==> src/rtl/sprite_pkg.sv <==
// Shared types and defaults for the sprite row fetcher.
//   fetch_state_t    : fetcher FSM encoding
//   SPR_COL_BITS     : column index width for the default sprite width
//   SPR_ROW_BITS     : row index width for the default sprite height
//   TRANSPARENT_DEF  : default colour key (magenta), treated as no-hit
package sprite_pkg;

  typedef enum logic [1:0] {
    IDLE,
    FETCH,
    READY
  } fetch_state_t;

  localparam int unsigned SPRITE_W_DEF = 32;
  localparam int unsigned SPRITE_H_DEF = 32;
  localparam int unsigned SPR_COL_BITS = $clog2(SPRITE_W_DEF);
  localparam int unsigned SPR_ROW_BITS = $clog2(SPRITE_H_DEF);

  localparam logic [23:0] TRANSPARENT_DEF = 24'hFF00FF;

endpackage

==> src/rtl/sprite_line_buffer.sv <==
// One-row pixel buffer for a single sprite.
//   clk   : write clock
//   we    : write enable
//   waddr : write column
//   wdata : pixel to store
//   raddr : read column (combinational read)
//   rdata : stored pixel at raddr
module sprite_line_buffer #(
  parameter int unsigned DEPTH     = 32,
  parameter int unsigned WIDTH     = 24,
  parameter int unsigned ADDR_BITS = $clog2(DEPTH)
) (
  input  logic                 clk,
  input  logic                 we,
  input  logic [ADDR_BITS-1:0] waddr,
  input  logic [WIDTH-1:0]     wdata,
  input  logic [ADDR_BITS-1:0] raddr,
  output logic [WIDTH-1:0]     rdata
);

  logic [WIDTH-1:0] mem [DEPTH];

  // Contents are intentionally not reset; row_valid gates their use.
  always_ff @(posedge clk) begin
    if (we) begin
      mem[waddr] <= wdata;
    end
  end

  assign rdata = mem[raddr];

endmodule

==> src/rtl/sprite_row_fetcher.sv <==
// Sprite row fetcher: during hblank copies one sprite row from the pixel ROM
// into a local line buffer, then during active video returns the buffered
// pixel and a hit flag for the current column.
//   clk, rst               : clock, synchronous active-high reset
//   line_start, next_y     : hblank start pulse and upcoming scanline
//   sprite_x, sprite_y     : sprite position, sampled on line_start
//   rom_addr, rom_data     : registered ROM address, combinational ROM pixel
//   pix_valid, pix_x       : active-video qualifier and current column
//   pix_color, pix_hit     : registered sprite pixel and opaque-hit flag
//   busy                   : high while a row fetch is in progress
module sprite_row_fetcher
  import sprite_pkg::*;
#(
  parameter int unsigned ADDRESS     = 10,
  parameter int unsigned COLOR_BITS  = 24,
  parameter int unsigned SPRITE_W    = 32,
  parameter int unsigned SPRITE_H    = 32,
  parameter int unsigned H_BITS      = 10,
  parameter int unsigned V_BITS      = 10,
  parameter logic [23:0] TRANSPARENT = TRANSPARENT_DEF
) (
  input  logic                  clk,
  input  logic                  rst,
  input  logic                  line_start,
  input  logic [V_BITS-1:0]     next_y,
  input  logic [H_BITS-1:0]     sprite_x,
  input  logic [V_BITS-1:0]     sprite_y,
  output logic [ADDRESS-1:0]    rom_addr,
  input  logic [COLOR_BITS-1:0] rom_data,
  input  logic                  pix_valid,
  input  logic [H_BITS-1:0]     pix_x,
  output logic [COLOR_BITS-1:0] pix_color,
  output logic                  pix_hit,
  output logic                  busy
);

  localparam int unsigned COL_BITS = $clog2(SPRITE_W);
  localparam int unsigned ROW_BITS = $clog2(SPRITE_H);
  localparam logic [COLOR_BITS-1:0] KEY = COLOR_BITS'(TRANSPARENT);
  localparam logic [COL_BITS-1:0]   LAST_COL = COL_BITS'(SPRITE_W - 1);

  fetch_state_t state, state_next;

  logic [H_BITS-1:0]     sx;
  logic [ROW_BITS-1:0]   row_lo;
  logic [COL_BITS-1:0]   col;
  logic [COL_BITS-1:0]   col_d;
  logic                  issuing;
  logic                  we_d;
  logic                  row_valid;

  logic [V_BITS:0]       row_c;
  logic                  row_in_range_c;
  logic [H_BITS:0]       dx_c;
  logic                  dx_in_range_c;
  logic [COLOR_BITS-1:0] buf_rdata;
  logic                  hit_c;

  // Signed row offset; the extra bit keeps sprite_y > next_y from wrapping.
  assign row_c          = {1'b0, next_y} - {1'b0, sprite_y};
  assign row_in_range_c = !row_c[V_BITS] && (row_c[V_BITS-1:0] < V_BITS'(SPRITE_H));

  // Signed column offset; negative or >= width means outside the sprite.
  assign dx_c          = {1'b0, pix_x} - {1'b0, sx};
  assign dx_in_range_c = !dx_c[H_BITS] && (dx_c[H_BITS-1:0] < H_BITS'(SPRITE_W));

  assign hit_c = pix_valid && row_valid && (state == READY) && dx_in_range_c
                 && (buf_rdata != KEY);

  // State register.
  always_ff @(posedge clk) begin
    if (rst) begin
      state <= IDLE;
    end else begin
      state <= state_next;
    end
  end

  // Next state: line_start restarts from any state; FETCH ends once the
  // last address has been issued and its delayed write has drained.
  always_comb begin
    state_next = state;
    if (line_start) begin
      state_next = row_in_range_c ? FETCH : READY;
    end else begin
      case (state)
        FETCH: begin
          if (!issuing && !we_d) begin
            state_next = READY;
          end
        end
        default: begin
        end
      endcase
    end
  end

  // Fetch datapath: address issue, delayed write index, row_valid.
  always_ff @(posedge clk) begin
    if (rst) begin
      sx        <= '0;
      row_lo    <= '0;
      col       <= '0;
      col_d     <= '0;
      issuing   <= 1'b0;
      we_d      <= 1'b0;
      row_valid <= 1'b0;
      rom_addr  <= '0;
      busy      <= 1'b0;
    end else begin
      busy <= (state_next == FETCH);
      we_d <= 1'b0;
      if (line_start) begin
        sx        <= sprite_x;
        row_lo    <= row_c[ROW_BITS-1:0];
        col       <= '0;
        issuing   <= row_in_range_c;
        row_valid <= 1'b0;
      end else if (state == FETCH) begin
        if (issuing) begin
          rom_addr <= ADDRESS'({row_lo, col});
          we_d     <= 1'b1;
          col_d    <= col;
          if (col == LAST_COL) begin
            issuing <= 1'b0;
          end else begin
            col <= col + COL_BITS'(1);
          end
        end else if (!we_d) begin
          row_valid <= 1'b1;
        end
      end
    end
  end

  // ROM data is written one cycle after its address was registered.
  sprite_line_buffer #(
    .DEPTH (SPRITE_W),
    .WIDTH (COLOR_BITS)
  ) u_line_buffer (
    .clk   (clk),
    .we    (we_d),
    .waddr (col_d),
    .wdata (rom_data),
    .raddr (dx_c[COL_BITS-1:0]),
    .rdata (buf_rdata)
  );

  // Registered pixel output.
  always_ff @(posedge clk) begin
    if (rst) begin
      pix_hit   <= 1'b0;
      pix_color <= '0;
    end else begin
      pix_hit   <= hit_c;
      pix_color <= hit_c ? buf_rdata : '0;
    end
  end

endmodule

==> config.mk <==
export PLATFORM = ihp-sg13g2
export DESIGN_NAME = sprite_row_fetcher
export DESIGN_NICKNAME = d
export VERILOG_FILES = /design/src/rtl/sprite_pkg.sv /design/src/rtl/sprite_line_buffer.sv /design/src/rtl/sprite_row_fetcher.sv
export SDC_FILE = /design/constraint.sdc
export NUM_CORES = 1
export LEC_CHECK = 0
export BUFFER_PORTS_ARGS = -buffer_cell sg13g2_buf_4
export CAP_MARGIN = 20
export CORE_UTILIZATION = 55
export DETAILED_ROUTE_END_ITERATION = 6
export PLACE_DENSITY_LB_ADDON = 0.1
export SYNTH_ARGS = -nofsm -noshare
export SYNTH_HDL_FRONTEND = slang
export SYNTH_SLANG_ARGS = --single-unit
export TNS_END_PERCENT = 50
==> constraint.sdc <==
create_clock -name clk -period 3.2 [get_ports clk]
set_input_delay 0.64 -clock clk [delete_from_list [all_inputs] [get_ports clk]]
set_output_delay 0.64 -clock clk [all_outputs]
set_load 0.01 [all_outputs]
# Yosys cells after proc, flatten, opt, wreduce, memory -nomap -nowiden
# Memories as Yosys holds them, arrays and structs flattened.
# Cells that the tools add are included.
# word_totals
inputBits	68
reg_bits	66
out_inout_bits	36
ram_bits	768
memories	1
# memory_table
memory	depth	word_bits	rd	rd_ports_with_merged_regs	wr	line_no	rtl
u_line_buffer.mem	32	24	1	0	1	sprite_line_buffer.sv:21	logic [WIDTH-1:0] mem [DEPTH];
# op_classes
magnitude_cmp	2
eq_ne	5
addsub	3
mux	11
n_reduce_logical	18
n_bitwise	6
# op_table
cell	n
!= test 24 bit, second input constant	1
subtractor 10 x 10 -> 11 bit	2
< comparator 10 x 6 -> 1 bit, second input constant	2
AND reduction 3 bit	3
2-to-1 mux 2 bit	4
logical AND 1 bit	7
2-to-1 mux 1 bit	7
NOT 1 bit	6
adder 5 x 1 -> 5 bit, second input constant	1
equality test 5 bit, second input constant	1
equality test 2 x 1 -> 1 bit, second input constant	2
logical NOT 1 bit	4
OR reduction 2 bit	2
OR reduction 3 bit	1
equality test 2 bit, second input constant	1
nonzero test 2 bit	1

# Logic depth before layout (Yosys ltp)
# Gate-level depths: netlist of the first run.
# logic_depth
ltp_word	7
mapped_depth	18
depth_no_buf	11

# Modules after synthesis
# Synthesis of the first run repeated with hierarchy kept, for this count alone.
# unflattened
hier_cells	2873
area_unflattened_um2	74083.6
# by_module_without_submodules
mod	cells_each	area_per_inst_um2	instances	seq_area_each_um2
sprite_line_buffer	2485	67927.5	1	37623.4
sprite_row_fetcher	388	6156.1	1	2988.3

# Worst setup path before layout of the first run
# No wires, ideal clock.
# synth_path
path_type	input to register
from	input port pix_x[0]
to	register pix_color[4]
path_slack_ns	0.612
setup_ns	0.124
required_time_ns	3.076
arrival_ns	2.464
stages	17
n_path_buf	6
path_cell_list	buf_8 nor2b_2 buf_8 a221oi_1 o21ai_1 buf_4 a21o_1 nand2_2 buf_8 buf_16 mux4_1 mux4_1 nor3_1 or2_1 and4_1 buf_8 nor3_1
# synth_via
elab_chain_cells	7
# synth_lines
item	line_no	rtl
start: declaration	sprite_row_fetcher.sv:31	input logic [H_BITS-1:0] pix_x,
subtractor 10 x 10 -> 11 bit *	sprite_row_fetcher.sv:64	assign dx_c = {1'b0, pix_x} - {1'b0, sx};
parallel branches: the longest is 6 deep, another holds memory (32 x 24 bit)	--	
end signal: assignment	sprite_row_fetcher.sv:156	pix_color <= hit_c ? buf_rdata : '0;
end: declaration	sprite_row_fetcher.sv:32	output logic [COLOR_BITS-1:0] pix_color,
# Mark *: on every way between the ends.
# A chain may end at the register's enable or synchronous reset.

# Worst setup path in the final report of the first run
# layout_path
from	register sx[0]
to	register pix_color[18]
# layout_via
elab_chain_cells	7
# layout_lines
item	line_no	rtl
start: declaration	sprite_row_fetcher.sv:44	logic [H_BITS-1:0] sx;
start signal: assignment	sprite_row_fetcher.sv:114	sx <= sprite_x;
subtractor 10 x 10 -> 11 bit *	sprite_row_fetcher.sv:64	
parallel branches: the longest is 6 deep, another holds memory (32 x 24 bit)	--	
# Marked as above.

==> summary.txt, run 1 <==
Route
  • DRT iter0 DRCs: 1317
  • Mean number of vias per cell: 6.331
  • DRC: 0
  • Via Count: 25705
  • DRT Pass-1 Iters: 5
  • Routed wire length: 159.0 mm
  • Antenna Nets Post-Route: 0
  • WL per Instance: 39.17 um

Timing
  • Final setup vio count: 0
  • Slew @ Worst Pin: 1.003 ns
  • Slew Limit Fails: 0
  • Pins over their fanout limit: 1
  • Fmax: 0.3357 GHz
  • Final hold violations: 0
  • Max_slew headroom: 60.01%
  • RSZ-0062 raised after global routing: false
  • Min Tclk post-route: 2.979 ns
  • Final Cycle Share: 93.09%
  • Clock skew: 0.01228 ns
  • Hold Slack: 0.2857 ns
  • Final setup TNS: 0 ns

Yosys
  • Area share of the largest cell type after synthesis: 54.98%
  • Simple-gate share of the synthesized area: 5.514%
  • Most frequent cells after synthesis: 829 x dfrbpq_1, 829 x mux2_1, 254 x buf_1
  • Syn Area/Cell: 25.50 um^2
  • Register bit total from synthesis: 829
  • Synth cell types: 38
  • Post-synthesis compound-gate area fraction: 2.149%
  • Ys flop type: dfrbpq_1
  • Netlist Area Pre-Place: 73870 um^2
  • Sequential area share after synthesis: 54.98%
  • Post-Syn Instances: 2897
  • Ys Warns: 1
  • XOR/XNOR share of the synthesized area: 0.5305%
  • Largest family of logic cells by synthesized area: multiplexers
  • Cell taking the most area after synthesis: dfrbpq_1
  • Synth top area cells: dfrbpq_1 55%, mux2_1 20%, mux4_1 12%, buf_1 2.5%, a21oi_1 1.1%
  • Mux contribution to synthesized area: 32.54%

Setup path
  • Critical Path Sink Type: flip-flop
  • WS Path Type: reg2reg
  • Worst Path Max Fanout: 8
  • Critical path launch point type: flip-flop
  • CP Data Arrival Time: 3.21 ns
  • Required time of the critical path: 3.43 ns

Hold path
  • Hold/Removal Path Class: reg2reg

CTS
  • # H-tree levels: 4
  • CTS Buf Count: 121
  • CTS tree: built
  • Clock slew at reported path FFs: 0.02 ns
  • Hold Buf Count CTS: 0
  • # Post-CTS Setup Buffers: 0
  • Sink Count: 829
  • Longest Clk Path Bufs: 3
  • Root Buffer: buf_16
  • Cts repair resizes: 0
  • Worst-Skew Late Latency: 0.36 ns

Cells and area
  • Fin nets: 4121
  • # diodes: 0
  • Non-filler cells, final: 4060
  • Share of cells above drive strength 1: 9.015%
  • Syn-to-layout area delta: 19.23%

Floorplanning
  • # Taps: 0
  • FP Rows: 96
  • Initial Utilization: 55.66%
  • Die width: 401.5 um
  • I/O pin count: 104
  • Die height: 401.5 um
  • Core Region: 132700 um^2
  • Die ar.: 161200 um^2

Placed design
  • IO Port Bufs: 103
  • Final HPWL DP: 119.5 mm
  • Dpl cells: 3930
  • Routability Congestion: 0.5049

Global route
  • Pin count of the biggest net entering global routing: 17
  • Initial antenna violation count: 0
  • First-pass GRT wire length: 229.5 mm
  • Number of global-route vias before repair: 27472
  • Remaining Overflow, GRT: 0
  • Gr usage total: 12.66%

Power
  • Overall power: 24.92 mW
  • Worst VDD drop: 6077 uV
  • Pleak: 3410 nW
  • Pwr dens: 282.9 nW/um^2

Status
  • Status: complete, but fails checks
  • Violated checks: fanout limit

Flow run
  • Max_cap viols: 0
[layout by cell type (no fill, tap or decap)]
cell	synthesis	routed
buf_1	254	313
o21ai_1	57	57
or2_1	12	12
nor3_1	25	25
and3_1	14	14
buf_16	5	130
nor2_2	2	2
inv_1	16	16
dfrbpq_1	829	829
and4_1	3	3
mux4_1	236	236
nand3b_1	6	6
nor4_2	4	4
nor2b_1	15	15
xor2_1	9	9
nand2_1	108	108
buf_2	33	74
or4_1	3	3
and2_1	47	47
mux2_1	829	829
buf_8	14	28
nand2b_1	61	61
a21o_1	1	1
a21oi_2	1	1
nor2b_2	1	1
or3_1	9	9
nor4_1	3	3
xnor2_1	18	18
tiehi	1	829
nor2_1	77	77
a21oi_1	91	91
a22oi_1	8	8
nand3_1	52	52
nand2_2	3	3
buf_4	26	122
a221oi_1	9	9
nand4_1	14	14
and3_2	1	1
[worst paths after layout]
kind | cells past startpoint | startpoint | endpoint | slack, ns
hold reg to reg | 2 | row_valid | row_valid | 0.29
setup reg to reg | 13 | sx[0] | pix_color[18] | 0.22
setup / recovery | 13 | sx[0] | pix_color[18] | 0.22
hold / removal | 2 | row_valid | row_valid | 0.29
[cell type report]
type                       instances  area (um^2)
inverter                          16        87.09
timing repair buffer             537         5396
sequential                       829        40610
multi-input combinational       1719        30090
tie                              829         6017
fill                            5797        44650
clock buffer                     130         5875
[cell families after synthesis]
family,after synthesis
XOR/XNOR,27
buffers and inverters,348
AO/OA/AOI/OAI,167
flip-flops,829
other,1
multiplexers,1065
AND/OR/NAND/NOR,460
[through the flow]
step	area, um^2	worst slack [ns]	utilization, %
finish	88070	0.2212	66.36
global route	88070	0.04272	66.36
CTS	88070	0.1317	66.36
detailed placement	82200	0.01435	61.93
global placement	82200	0.05179	61.93
floorplan	79880	0.6121	-
[per-layer routing]
layer / vias to the layer above / routed length [um] / global-route usage, %
Metal1: 12945 / - / -
Metal2: 12255 / 81000 / 29.50
Metal3: 497 / 73740 / 21.35
Metal4: 8 / 4241 / 0.4672
Metal5: - / 48 / 0.01062
[power breakdown]
part	internal [mW]	total, mW	switching, mW
Combinational	1.01	1.87	0.860
Clock	5.87	8.94	3.07
Sequential	14.1	14.1	0.0310
Total	20.9	24.9	3.96
[flip-flops by register name, summed over array words and instances (netlist names)]
signal / count
we_d: 1
sx: 10
busy: 1
u_line_buffer.mem: 768
rom_addr: 10
pix_hit: 1
col: 5
row_valid: 1
pix_color: 24
issuing: 1
row_lo: 5
state: 2
[worst max-delay path, stage by stage, from the launching register on]
cell	delay, ns
dfrbpq_1	0.37
buf_2	0.26
buf_1	0.31
nand2b_1	0.26
xnor2_1	0.15
buf_2	0.26
mux4_1	0.23
mux4_1	0.18
nand3_1	0.08
and2_1	0.17
nor4_2	0.20
and4_1	0.20
buf_1	0.12
nor3_1	0.06
No activity file was read; power rests on OpenSTA's default activity.
==> run 2: changes to the inputs <==
CORE_UTILIZATION = 40   (was 55)
==> summary.txt, run 2 (same netlist as run 1, synthesis figures left out) <==
Status
  • Status: complete, but fails checks
  • Violated checks: fanout limit

CTS
  • # H-tree levels: 4
  • Cts repair resizes: 0
  • Hold Buf Count CTS: 0
  • CTS Buf Count: 121
  • Clock slew at reported path FFs: 0.03 ns
  • Sink Count: 829
  • Longest Clk Path Bufs: 3
  • Root Buffer: buf_16
  • CTS tree: built
  • Worst-Skew Late Latency: 0.37 ns
  • # Post-CTS Setup Buffers: 0

Timing
  • Min Tclk post-route: 2.915 ns
  • Worst setup margin: 0.2845 ns
  • Clock skew: 0.01292 ns
  • Pins over their fanout limit: 1
  • Slew Limit Fails: 0
  • Final hold violations: 0
  • Max_slew headroom: 56.58%
  • Final Cycle Share: 91.11%
  • RSZ-0062 raised after global routing: false
  • Fmax: 0.3430 GHz
  • Slew @ Worst Pin: 1.089 ns
  • Final setup vio count: 0

Flow run
  • Max_cap viols: 0

Hold path
  • Hold/Removal Path Class: reg2reg

Floorplanning
  • # Taps: 0
  • Initial Utilization: 40.30%
  • Die width: 464.7 um
  • Die ar.: 216000 um^2
  • FP Rows: 113
  • Core Region: 183300 um^2
  • I/O pin count: 104
  • Die height: 464.7 um

Route
  • DRC: 0
  • DRT iter0 DRCs: 1094
  • Routed wire length: 169.0 mm
  • Via Count: 25207
  • Mean number of vias per cell: 6.199
  • Antenna Nets Post-Route: 0
  • DRT Pass-1 Iters: 5
  • WL per Instance: 41.57 um

Power
  • Clock power share: 36.1%
  • Pwr dens: 283.7 nW/um^2
  • Net Sw Frac: 16.32%
  • Pleak: 6528 nW
  • Net Sw Power: 4.090 mW
  • Comb power frac: 7.7%
  • Sequential Power Share: 56.3%
  • Worst VDD drop: 7815 uV
  • Power Internal: 20.96 mW

Cells and area
  • Post-layout util: 48.19%
  • # diodes: 0
  • Fin nets: 4127
  • Share of cells above drive strength 1: 9.469%
  • Reg area: 40610 um^2
  • Fill count: 9879
  • Footprint of the multi-input gates: 30090 um^2
  • Largest register FFs: 768
  • Commonest cells after routing, fill and taps aside: 829 x mux2_1, 829 x dfrbpq_1, 829 x tiehi, 300 x buf_1, 236 x mux4_1
  • Largest Register: u_line_buffer.mem
  • Syn-to-layout area delta: 19.57%
  • Top flop regs: u_line_buffer.mem x768, pix_color x24
  • Post-route cell area: 88330 um^2

Global route
  • Gr usage total: 10.06%
  • First-pass GRT wire length: 241.0 mm
  • Pin count of the biggest net entering global routing: 17
  • Remaining Overflow, GRT: 0
  • Initial antenna violation count: 1
  • Number of global-route vias before repair: 27568

Setup path
  • Required time of the critical path: 3.45 ns
  • Worst path top cell family by delay: simple AND/OR/NAND/NOR gates
  • Worst Path Max Fanout: 8
  • Critical path launch point type: flip-flop
  • Worst-path cell chain: buf_1 > nand2b_1 > xnor2_1 > buf_2 > nor2_1 > nand3_1 > nand4_1 > buf_4 > or2_1 > nor4_2 > and4_1 > buf_8 > nor3_1
  • Worst path buffer plus inverter count: 4
  • Biggest cell delay along the critical path: 0.42 ns
  • Slowest CP cell: buf_1
  • CP Data Arrival Time: 3.16 ns
  • Critical Path Sink Type: flip-flop
  • WS Path Type: reg2reg

Placed design
  • IO Port Bufs: 103
  • Final HPWL DP: 127.7 mm
  • Routability Congestion: 0.5045
  • Dpl cell area: 82450 um^2
  • DP Worst Slack: -0.08681 ns
[run 2: cell types whose count changed in the layout (fill, tap and decap cells not counted), sizes merged]
cell / change
buf: +6
[run 2: final timing paths]
check / start / to / slack [ns] / cells past startpoint
setup / recovery: sx[0] / pix_color[2] / 0.28 / 13
hold / removal: row_lo[1] / rom_addr[6] / 0.29 / 2
setup reg to reg: sx[0] / pix_color[2] / 0.28 / 13
hold reg to reg: row_lo[1] / rom_addr[6] / 0.29 / 2
[run 2: worst reg2reg max path, delay by kind of cell, from the launching register on]
| kind | cells | stage delay (ns) |
|---|---|---|
| xor+xnor | 1 | 0.17 |
| buf+inv | 4 | 0.92 |
| flops | 1 | 0.25 |
| simple gates | 8 | 1.45 |
[run 2: cell type report]
type | instances | area share, %
clock buffers | 130 | 6.652
inverters | 16 | 0.09860
multi-input cells | 1719 | 34.06
tie cells | 829 | 6.812
repair buffers | 543 | 6.395
flip-flops and latches | 829 | 45.98
[run 2: power groups by stage]
stage / Clock (mW) / Sequential, mW / Combinational, mW
finish: 9.04 / 14.1 / 1.92
global route: 9.48 / 14.1 / 2.05
CTS: 9.10 / 14.1 / 1.90
detailed placement: 0 / 14.2 / 1.90
global placement: 0 / 14.2 / 1.88
floorplan: 0 / 14.2 / 1.42
[run 2: routing by layer]
layer | vias up | global-route usage, % | routed length [um]
Metal3 | 295 | 17.68 | 81170
Metal1 | 12920 | - | -
Metal4 | 4 | 0.1743 | 2319
Metal2 | 11988 | 22.73 | 85420
Metal5 | - | 0.02824 | 131
[run 2: stage by stage]
stage	hold WS (ns)	setup TNS, ns	power (mW)	instances
2_1_floorplan	0.2617	0	15.62	3725
3_3_place_gp	0.2761	-0.6399	16.09	3936
3_5_place_dp	0.2871	-0.7187	16.11	3936
4_1_cts	0.2978	0	25.11	4066
5_1_grt	0.3116	0	25.62	4066
6_report	0.2905	0	25.06	4066
==> run 3: changes to the inputs <==
CORE_UTILIZATION = 48   (was 40)
==> summary.txt, run 3 (same netlist as run 1, synthesis figures left out) <==
Flow run
  • Max_cap viols: 0

Power
  • Net Sw Frac: 16.07%
  • Overall power: 25.00 mW
  • Comb power frac: 7.7%
  • Worst VDD drop: 8893 uV
  • Pleak: 4625 nW
  • Net Sw Power: 4.016 mW
  • Power Internal: 20.97 mW
  • Sequential Power Share: 56.4%
  • Pwr dens: 282.9 nW/um^2
  • Clock power share: 35.8%

Setup path
  • Worst-path cell chain: buf_4 > nor2b_2 > o21ai_1 > xnor2_1 > buf_2 > buf_2 > mux4_1 > o21ai_1 > nand3_1 > nand4_1 > or2_1 > nor4_2 > buf_8 > and4_1 > buf_1 > nor3_1
  • Worst Path Max Fanout: 8
  • WS Path Type: in2reg
  • Worst path top cell family by delay: simple AND/OR/NAND/NOR gates
  • CP Data Arrival Time: 3.05 ns
  • R2r setup slk: 0.46 ns
  • Worst path buffer plus inverter count: 5
  • Critical Path Sink Type: flip-flop
  • Biggest cell delay along the critical path: 0.27 ns
  • Required time of the critical path: 3.43 ns
  • Slowest CP cell: nand4_1
  • Critical path launch point type: primary input

Cells and area
  • Fill count: 7388
  • Share of cells above drive strength 1: 9.613%
  • Syn-to-layout area delta: 19.62%
  • Largest register FFs: 768
  • # diodes: 0
  • Post-layout util: 57.94%
  • Top flop regs: u_line_buffer.mem x768, pix_color x24
  • Fin nets: 4118
  • Commonest cells after routing, fill and taps aside: 829 x mux2_1, 829 x dfrbpq_1, 829 x tiehi, 286 x buf_1, 236 x mux4_1
  • Largest Register: u_line_buffer.mem

Placed design
  • Final HPWL DP: 121.9 mm
  • Routability Congestion: 0.5117
  • IO Port Bufs: 103

Route
  • DRT iter0 DRCs: 1254
  • Metal2 WL: 83.14 mm
  • Antenna Nets Post-Route: 0
  • WL per Instance: 39.84 um
  • Metal3 WL post-DR: 75.23 mm
  • Routed wire length: 161.6 mm
  • DRT Pass-1 Iters: 5
  • DRC: 0
  • Via Count: 25325
  • Mean number of vias per cell: 6.242
  • Metal4 Wirelength: 3.050 mm

CTS
  • Sink Count: 829
  • # Post-CTS Setup Buffers: 0
  • Root Buffer: buf_16
  • Clock slew at reported path FFs: 0.02 ns
  • Cts repair resizes: 0
  • CTS Buf Count: 121
  • # H-tree levels: 4
  • Longest Clk Path Bufs: 3
  • CTS tree: built
  • Worst-Skew Late Latency: 0.36 ns
  • Hold Buf Count CTS: 0

Global route
  • Number of global-route vias before repair: 27441
  • Initial antenna violation count: 0
  • Pin count of the biggest net entering global routing: 17
  • Remaining Overflow, GRT: 0
  • Gr usage total: 11.33%
  • First-pass GRT wire length: 232.6 mm

Timing
  • Final setup vio count: 0
  • Slew @ Worst Pin: 1.016 ns
  • Slew Limit Fails: 0
  • RSZ-0062 raised after global routing: false
  • Final setup TNS: 0 ns
  • Max_slew headroom: 59.48%
  • Min Tclk post-route: 2.827 ns
  • Pins over their fanout limit: 1
  • Final Cycle Share: 88.35%
  • Final hold violations: 0
  • Hold Slack: 0.2996 ns
  • Fmax: 0.3537 GHz
  • Clock skew: 0.01571 ns

Status
  • Status: complete, but fails checks
  • Violated checks: fanout limit

Floorplanning
  • FP Rows: 103
  • Initial Utilization: 48.44%
  • I/O pin count: 104
  • # Taps: 0
  • Die height: 427.3 um
  • Die ar.: 182600 um^2
  • Core Region: 152500 um^2
  • Die width: 427.3 um

Hold path
  • Hold/Removal Path Class: reg2reg
## run 3: changes by cell type in the layout (fill, tap and decap cells not counted), sizes merged
| cell | previous run | this run |
|---|---|---|
| buf | 673 | 664 |
## run 3: worst register-to-register path: cells and delay by family (launching register included)
family / cells / stage delay [ns]
and+or+nand+nor: 7 / 1.11
buffers and inverters: 4 / 0.71
DFF: 1 / 0.26
xor gates and xnor gates: 1 / 0.19
AOI/OAI and AO/OA: 2 / 0.18
muxes: 1 / 0.16
## run 3: final timing paths
check            start       endpoint  cells past startpoint
min reg2reg  row_valid      row_valid                      2
min          row_valid      row_valid                      2
max           pix_x[0]  pix_color[18]                     16
max reg2reg      sx[1]  pix_color[18]                     15
## run 3: through the flow
stage                     cell area [um^2]  instances  worst slack (ns)
after floorplan                      79880       3725            0.6121
after CTS                            88360       4057            0.4362
after global routing                 88360       4057            0.2139
after detailed placement             82480       3927           0.04809
after global placement               82480       3927           0.04503
final                                88360       4057            0.3729
## run 3: power by group through the flow
stage / clock (mW) / combinational, mW / sequential (mW)
final: 8.96 / 1.93 / 14.1
after global routing: 9.36 / 2.05 / 14.1
after CTS: 9.00 / 1.91 / 14.1
after detailed placement: 0 / 1.91 / 14.2
after global placement: 0 / 1.89 / 14.2
after floorplan: 0 / 1.42 / 14.2
## run 3: cell type report
| cell class | count | area [um^2] | share of cell area (%) |
|---|---|---|---|
| clock buffer | 130 | 5875 | 6.649 |
| inverter | 16 | 87.09 | 0.09856 |
| multi-input combinational | 1719 | 30090 | 34.05 |
| sequential | 829 | 40610 | 45.96 |
| tie | 829 | 6017 | 6.809 |
| timing repair buffer | 534 | 5683 | 6.431 |
## run 3: routing by layer
metal	vias to the layer above	share of wire (%)	track usage, %
Metal5	-	0.12	0.04645
Metal4	7	1.9	0.3019
Metal3	367	47	19.08
Metal2	12022	51	26.55
Metal1	12929	-	-
